**src/rtl/vedic_mult_pipe.sv**
```systemverilog
// Pipelined Urdhva-Tiryagbhyam multiplier: S1 magnitudes/sign, S2 four half-width Vedic partial products, S3 recombine and negate.
// Optional accumulator output enabled by defining VEDIC_MULT_ACC_EN.

module vedic_nxn #(
  parameter int N = 2
) (
  input  logic [N-1:0]   a,
  input  logic [N-1:0]   b,
  output logic [2*N-1:0] p
);
  generate
    if (N == 2) begin : g_cell
      logic cross_c;
      assign p[0]    = a[0] & b[0];
      assign p[1]    = (a[1] & b[0]) ^ (a[0] & b[1]);
      assign cross_c = (a[1] & b[0]) & (a[0] & b[1]);
      assign p[2]    = (a[1] & b[1]) ^ cross_c;
      assign p[3]    = (a[1] & b[1]) & cross_c;
    end else begin : g_split
      localparam int H = N / 2;
      logic [N-1:0] q [4];
      // q[0]=aL*bL, q[1]=aH*bL, q[2]=aL*bH, q[3]=aH*bH
      for (genvar gi = 0; gi < 4; gi++) begin : g_sub
        localparam int SA = (gi % 2) * H;
        localparam int SB = (gi / 2) * H;
        vedic_nxn #(.N(H)) u_sub (
          .a(a[SA +: H]),
          .b(b[SB +: H]),
          .p(q[gi])
        );
      end
      assign p = {{N{1'b0}}, q[0]} + ({{N{1'b0}}, q[1]} << H)
               + ({{N{1'b0}}, q[2]} << H) + {q[3], {N{1'b0}}};
    end
  endgenerate
endmodule

module vedic_mult_pipe #(
  parameter int WIDTH = 16,
  parameter int TAG_W = 4
) (
  input  logic               clk,
  input  logic               rst_n,
  input  logic               in_valid,
  output logic               in_ready,
  input  logic [WIDTH-1:0]   in_a,
  input  logic [WIDTH-1:0]   in_b,
  input  logic               in_signed,
  input  logic [TAG_W-1:0]   in_tag,
  output logic               out_valid,
  input  logic               out_ready,
  output logic [2*WIDTH-1:0] out_p,
  output logic [TAG_W-1:0]   out_tag
`ifdef VEDIC_MULT_ACC_EN
  ,
  input  logic               acc_clr,
  output logic [2*WIDTH+7:0] out_acc
`endif
);
  localparam int H = WIDTH / 2;

  logic adv;

  logic               v1_reg, v2_reg, v3_reg;
  logic [WIDTH-1:0]   mag_a_reg, mag_b_reg;
  logic               neg1_reg, neg2_reg;
  logic [TAG_W-1:0]   tag1_reg, tag2_reg, tag3_reg;
  logic [WIDTH-1:0]   pp_reg [4];
  logic [2*WIDTH-1:0] p3_reg;

  logic [WIDTH-1:0]   mag_a_next, mag_b_next;
  logic               neg1_next;
  logic [WIDTH-1:0]   pp_next [4];
  logic [2*WIDTH-1:0] sum_next, prod_next;

  // Whole pipeline stalls only when the final stage holds an unaccepted result.
  assign adv      = !(v3_reg && !out_ready);
  assign in_ready = adv;

  // -2^(W-1) negates to itself, which is the correct unsigned magnitude.
  assign mag_a_next = (in_signed && in_a[WIDTH-1]) ? -in_a : in_a;
  assign mag_b_next = (in_signed && in_b[WIDTH-1]) ? -in_b : in_b;
  assign neg1_next  = in_signed && (in_a[WIDTH-1] ^ in_b[WIDTH-1]);

  generate
    for (genvar gi = 0; gi < 4; gi++) begin : g_pp
      localparam int SA = (gi % 2) * H;
      localparam int SB = (gi / 2) * H;
      vedic_nxn #(.N(H)) u_pp (
        .a(mag_a_reg[SA +: H]),
        .b(mag_b_reg[SB +: H]),
        .p(pp_next[gi])
      );
    end
  endgenerate

  assign sum_next = {{WIDTH{1'b0}}, pp_reg[0]} + ({{WIDTH{1'b0}}, pp_reg[1]} << H)
                  + ({{WIDTH{1'b0}}, pp_reg[2]} << H) + {pp_reg[3], {WIDTH{1'b0}}};
  assign prod_next = neg2_reg ? -sum_next : sum_next;

  always_ff @(posedge clk or negedge rst_n) begin
    if (!rst_n) begin
      v1_reg    <= 1'b0;
      v2_reg    <= 1'b0;
      v3_reg    <= 1'b0;
      mag_a_reg <= '0;
      mag_b_reg <= '0;
      neg1_reg  <= 1'b0;
      neg2_reg  <= 1'b0;
      tag1_reg  <= '0;
      tag2_reg  <= '0;
      tag3_reg  <= '0;
      p3_reg    <= '0;
      for (int i = 0; i < 4; i++) pp_reg[i] <= '0;
    end else if (adv) begin
      v1_reg    <= in_valid;
      mag_a_reg <= mag_a_next;
      mag_b_reg <= mag_b_next;
      neg1_reg  <= neg1_next;
      tag1_reg  <= in_tag;
      v2_reg    <= v1_reg;
      neg2_reg  <= neg1_reg;
      tag2_reg  <= tag1_reg;
      for (int i = 0; i < 4; i++) pp_reg[i] <= pp_next[i];
      v3_reg    <= v2_reg;
      tag3_reg  <= tag2_reg;
      p3_reg    <= prod_next;
    end
  end

  assign out_valid = v3_reg;
  assign out_p     = p3_reg;
  assign out_tag   = tag3_reg;

`ifdef VEDIC_MULT_ACC_EN
  logic               sgn1_reg, sgn2_reg, sgn3_reg;
  logic [2*WIDTH+7:0] acc_ext;

  assign acc_ext = sgn3_reg ? {{8{p3_reg[2*WIDTH-1]}}, p3_reg} : {8'b0, p3_reg};

  always_ff @(posedge clk or negedge rst_n) begin
    if (!rst_n) begin
      sgn1_reg <= 1'b0;
      sgn2_reg <= 1'b0;
      sgn3_reg <= 1'b0;
      out_acc  <= '0;
    end else begin
      if (adv) begin
        sgn1_reg <= in_signed;
        sgn2_reg <= sgn1_reg;
        sgn3_reg <= sgn2_reg;
      end
      if (v3_reg && out_ready)
        out_acc <= acc_clr ? acc_ext : out_acc + acc_ext;
      else if (acc_clr)
        out_acc <= '0;
    end
  end
`endif
endmodule
```
**config.mk**
```make
export PLATFORM = ihp-sg13g2
export DESIGN_NAME = vedic_mult_pipe
export DESIGN_NICKNAME = d
export VERILOG_FILES = /design/src/rtl/vedic_mult_pipe.sv
export SDC_FILE = /design/constraint.sdc
export NUM_CORES = 1
export LEC_CHECK = 0
export BUFFER_PORTS_ARGS = -buffer_cell sg13g2_buf_1
export CAP_MARGIN = 0
export CORE_UTILIZATION = 40
export CTS_BUF_LIST = sg13g2_buf_4 sg13g2_buf_8
export CTS_CLUSTER_DIAMETER = 60
export DETAILED_ROUTE_END_ITERATION = 6
export MAX_ROUTING_LAYER = Metal4
export SLEW_MARGIN = 10
export SYNTH_ARGS = -nofsm -noshare
export SYNTH_HDL_FRONTEND = slang
export SYNTH_SLANG_ARGS = --single-unit
```
**constraint.sdc**
```tcl
create_clock -name clk -period 4.4 [get_ports clk]
set_input_delay 0 -clock clk [delete_from_list [all_inputs] [get_ports clk]]
set_output_delay 0 -clock clk [all_outputs]
set_load 0.02 [all_outputs]
```
== Yosys cells after proc, flatten, opt, wreduce, memory -nomap -nowiden ==
Cells that the tools add are included.
Cells by class
  $add $sub $neg: 66
  muxes and demuxes: 3
  bitwise logic cells: 513
  reductions and logical operators: 6
Operators by type and width (count)
  $and A1 B1 Y1: 384
  $xor A1 B1 Y1: 129
  $add A7 B6 Y8: 16
  $add A8 B8 Y8: 16
  $add A4 B6 Y7: 16
  $add A16 B12 Y16: 4
  $add A16 B16 Y16: 4
  $add A8 B12 Y13: 4
  $add A26 B32 Y32: 1
  $mux W16: 2
  $mux W32: 1
  $neg A16 Y16: 2
  $neg A32 Y32: 1
  $add A25 B24 Y26: 1
  $add A16 B24 Y25: 1
  $logic_and A1 B1 Y1: 4
  $logic_not A1 Y1: 2
Word-level totals
  bits in registers: 145
  input bits: 41
  output and inout port bits: 38
  logic and storage cells: 603

== Depth between registers and ports, before layout ==
  word-level depth: 9
  gate-level depth with buffers: 27
  mapped depth without buffers: 19

== By module ==
From an unflattened synthesis, not the netlist that was laid out.
Second synthesis, totals
  cells, all modules: 3101
  area, all modules: 37715.5 um2
Modules (own cells, without submodules)
  vedic_mult_pipe: times used 1, cells an instance 1009, area each 16263.8 um2, seq. area each 7103.4 um2
  vedic_nxn (g_pp[0].u_pp.g_split.g_sub[0].u_sub ...): times used 16, cells an instance 56, area each 605.9 um2, seq. area each 0.0 um2
  vedic_nxn (g_pp[0].u_pp ...): times used 4, cells an instance 187, area each 1865.1 um2, seq. area each 0.0 um2
  vedic_nxn (g_pp[0].u_pp.g_split.g_sub[0].u_sub.g_split.g_sub[0].u_sub ...): times used 64, cells an instance 7, area each 67.1 um2, seq. area each 0.0 um2

== Worst setup path after synthesis ==
No wires, ideal clock.
  path kind: flip-flop to flip-flop
  from: reg mag_a_reg[1]
  to: reg pp_reg[29] in the netlist's numbering
  library setup time: 122 ps
  data arrival time: 3019 ps
  data required time: 4278 ps
  slack: 1258 ps
  cell stages (with the launch flop): 26
  buffers on the path: 6
  clock period less this slack: 3142 ps
  cells stage by stage: dfrbpq_1 buf_16 a21o_1 buf_8 a21oi_1 o21ai_1 buf_2 o21ai_1 a22oi_1 buf_1 a21o_1 nand2b_1 a221oi_1 buf_1 a221oi_1 nor4_2 a21oi_2 nor4_2 nor3_1 or4_1 a21o_1 buf_4 a221oi_1 nor2_1 xnor2_1 mux2_1
On the way
  longest elaborated chain between the ends: 9
  elaborated cells between the ends (all ways): 33
  those cells by class: 9 x add/sub; 24 x bitwise
Ends and longest elaborated chain
  start: declaration: RTL line 65  | logic [WIDTH-1:0] mag_a_reg, mag_b_reg;
  start signal: assignment: RTL line 117  | mag_a_reg <= mag_a_next;
  $and A1 B1 Y1: RTL line 15, 16
  $and A1 B1 Y1: RTL line 16  | assign cross_c = (a[1] & b[0]) & (a[0] & b[1]);
  $xor A1 B1 Y1 or $and A1 B1 Y1 (tied branches): RTL line 17, 18
  $add A4 B6 Y7: RTL line 32  | assign p = {{N{1'b0}}, q[0]} + ({{N{1'b0}}, q[1]} << H)
  $add A7 B6 Y8: RTL line 33  | + ({{N{1'b0}}, q[2]} << H) + {q[3], {N{1'b0}}};
  $add A8 B8 Y8: RTL line 33
  $add A8 B12 Y13: RTL line 32
  $add A16 B12 Y16 (*): RTL line 33
  $add A16 B16 Y16 (*): RTL line 33
  end: declaration: RTL line 68  | logic [WIDTH-1:0] pp_reg [4];
Every way passes the cells marked *; elsewhere a longest branch is shown, timed or not.
A chain may end at the register's enable or synchronous reset.

== Final worst setup path ==
  from: reg mag_a_reg[1]
  to: reg pp_reg[31] in the netlist's numbering
The elaborated chain is that of the path after synthesis.

==> qor.csv <==
metric,value,unit
status,"finished, violations left",
failing checks,fanout limit,
Metal3 Wirelength,45800,µm
CP max FO,8,
RSZ-0062 raised after global routing,false,
"Cell Count, Final, Fillers Out",3388,
DR iter-0 viols,1596,
crit end category,register,
max FFs per register,64,
critical setup path kind,register to register,
"Avg Cell Area, Syn",11.6,µm²
Final Max Tran Viols,0,
number of nets in the layout,3416,
global-route wire length before repair,141000,µm
Slew @ Worst Pin,0.722,ns
Tmin final,3.91,ns
CP startpoint kind,register,
Slew HR,71.2,%
Fin. Hold Viols,0,
"slowest stage cell, crit path",a221oi_1,
sequential fraction of the synthesis area,18.6,%
Die W,344,µm
Post-DRT Antenna Nets,0,
share of cells above drive strength 1,2.80,%
clock sinks,145,
Antenna diodes,0,
max-fanout violation count,1,
PwrDens,348,mW/mm²
Worst EP arrival,4.11,ns
P&R area growth vs syn,2.73,%
post-CTS sizing,0,
synthesized area,0.0381,mm²
gp weighted congestion,0.686,
LEAKAGE,3580,nW
Tot Pwr,13.6,mW
Port Buffers,78,
Die Area,0.118,mm²
H-tree levels,5,
hpwl dp,75400,µm
Overflow after GRT,0,
DRC Markers,0,
Hold Path Class,input pin to asynchronous set/reset pin,
Clock Pin Slew Worst Setup and Hold Paths,0.03,ns
largest net degree at the start of global routing,17,
clk buf depth,3,
ys flop type,dfrbpq_1,
Setup-failing EPs final,0,
Worst IR Drop VDD,0.0104,V
die height,344,µm
Metal4 Wirelength,5860,µm
postcts setup bufs,0,
tapcell count,0,
worst path cell trace,buf_1 -> buf_1 -> and2_1 -> nand2_1 -> a221oi_1 -> xnor2_1 -> o21ai_1 -> a221oi_1 -> xnor2_1 -> a221oi_1 -> nor4_2 -> a21oi_2 -> nor4_2 -> nor3_1 -> or4_1 -> a21o_1 -> a221oi_1 -> nor3_2 -> nor4_2 -> nor2_1,
FP Rows,81,
max incr delay on CP,0.34,ns
GRT Util Overall,13.7,%
Cells after Synth,3293,
Total Routed Length,92300,µm
Synth top area share,18.6,%
YS warnings,1,
final worst path period share,88.9,%
worst-skew pair later-pin latency,0.33,ns
Buf/Inv on CP,2,
CTS tree,done,
CORE AREA,0.0944,mm²
DR vias,22600,
"area leader, netlist",dfrbpq_1,
Synth area leaders,"dfrbpq_1 (19%), xnor2_1 (9.6%), nand2_1 (8.4%)",
Netlist cell types,37,
"Net Count, Synth",3334,
# Max-Cap Violations,0,
starting density of the core,40.4,%
Worst Path Required,4.60,ns
Fmax,0.256,GHz
"most used cell, CP",a221oi_1,
vias in the first global route,21900,
num ports,79,
CTS Hold Bufs,39,
post-synthesis register bit count,145,
post-route Metal2 wirelength,40600,µm
Setup TNS Final,0,ns
initial antenna violation count,0,
vias per cell,6.68,
placed cell count,3285,
drt wl/cell,27.2,µm
DRT Pass-1 Iters,5,
root buffer cell,buf_8,
number of buffers created by CTS,49,
"CP delay by family, top",compound AO/OA/AOI/OAI gates,
Clock Skews,0.0140,ns
-- cell usage in the layout, fill, tap and decap left out, types with 9 or more instances in the layout --
cell           count
a21o_1            91
a21oi_1          270
a221oi_1          78
a22oi_1           84
and2_1            80
and3_1            31
buf_1            375
buf_8             49
dfrbpq_1         145
dlygate4sd3_1     39
inv_1             92
mux2_1            43
nand2_1          440
nand2b_1         101
nand3_1          119
nand3b_1          31
nand4_1           27
nor2_1           280
nor2b_1           53
nor3_1            81
nor3_2             9
nor4_1            25
o21ai_1          351
or2_1             58
or3_1             27
xnor2_1          253
xor2_1           111
-- worst register-to-register path: cells and delay by family (launching register included) --
family	cells	stage delay, ns
buf+inv	2	0.39
flops	1	0.25
simple gates	9	1.30
xor+xnor	2	0.42
compound gates	7	1.41
-- Yosys cell counts (58+ instances only) --
master,n
a21o_1,91
a21oi_1,270
a221oi_1,78
a22oi_1,84
and2_1,80
buf_1,256
buf_2,79
dfrbpq_1,145
inv_1,77
nand2_1,440
nand2b_1,101
nand3_1,119
nor2_1,280
nor3_1,81
o21ai_1,351
or2_1,58
xnor2_1,253
xor2_1,111
-- cell type report --
class / count / area, µm²
sequential: 145 / 7100
timing repair buffer: 420 / 3410
multi-input combinational: 2674 / 26900
inverter: 85 / 477
clock buffer: 49 / 1160
fill: 6162 / 55200
clock inverter: 15 / 81.6
-- power breakdown --
group | internal, mW | switching [mW]
clock | 0.824 | 0.468
combinational | 3.73 | 5.57
sequential | 2.65 | 0.364
-- final timing paths --
path	end	depth (start not counted)	slack, ns	startpoint
hold reg to reg	out_p[13]	2	0.28	out_p[13]
hold / removal	pp_reg[59]	1	0.17	rst_n
setup / recovery	pp_reg[31]	20	0.49	mag_a_reg[1]
max in group asynchronous	out_p[24]	5	3.30	rst_n
min in group clk	out_p[17]	5	0.19	out_ready
setup reg to reg	pp_reg[31]	20	0.49	mag_a_reg[1]
-- through the flow --
step	hold slack, ns	setup WS, ns	cell area [µm²]	utilization (%)
after floorplan	0.0956	1.26	38100	-
after global placement	0.187	0.581	37300	39.5
after detailed placement	0.193	0.577	37300	39.5
after CTS	0.127	0.584	39100	41.5
after global routing	0.158	0.160	39100	41.5
final	0.171	0.489	39100	41.5
-- layer usage --
layer | global-route usage (%) | share of wire [%] | vias up
Metal1 | - | - | 11400
Metal2 | 21.7 | 44 | 10400
Metal3 | 18.2 | 50 | 845
Metal4 | 0.211 | 6.4 | 0
Metal5 | - | 0 | -
-- cell families after synthesis --
kind of cell,after synthesis,share of synthesized area (%)
AO/OA/AOI/OAI,881,23.5
XOR/XNOR,364,13.9
buffers and inverters,474,10.7
flip-flops,145,18.6
multiplexers,43,2.05
AND/OR/NAND/NOR,1386,31.2
No activity file was read; power rests on OpenSTA's default activity.
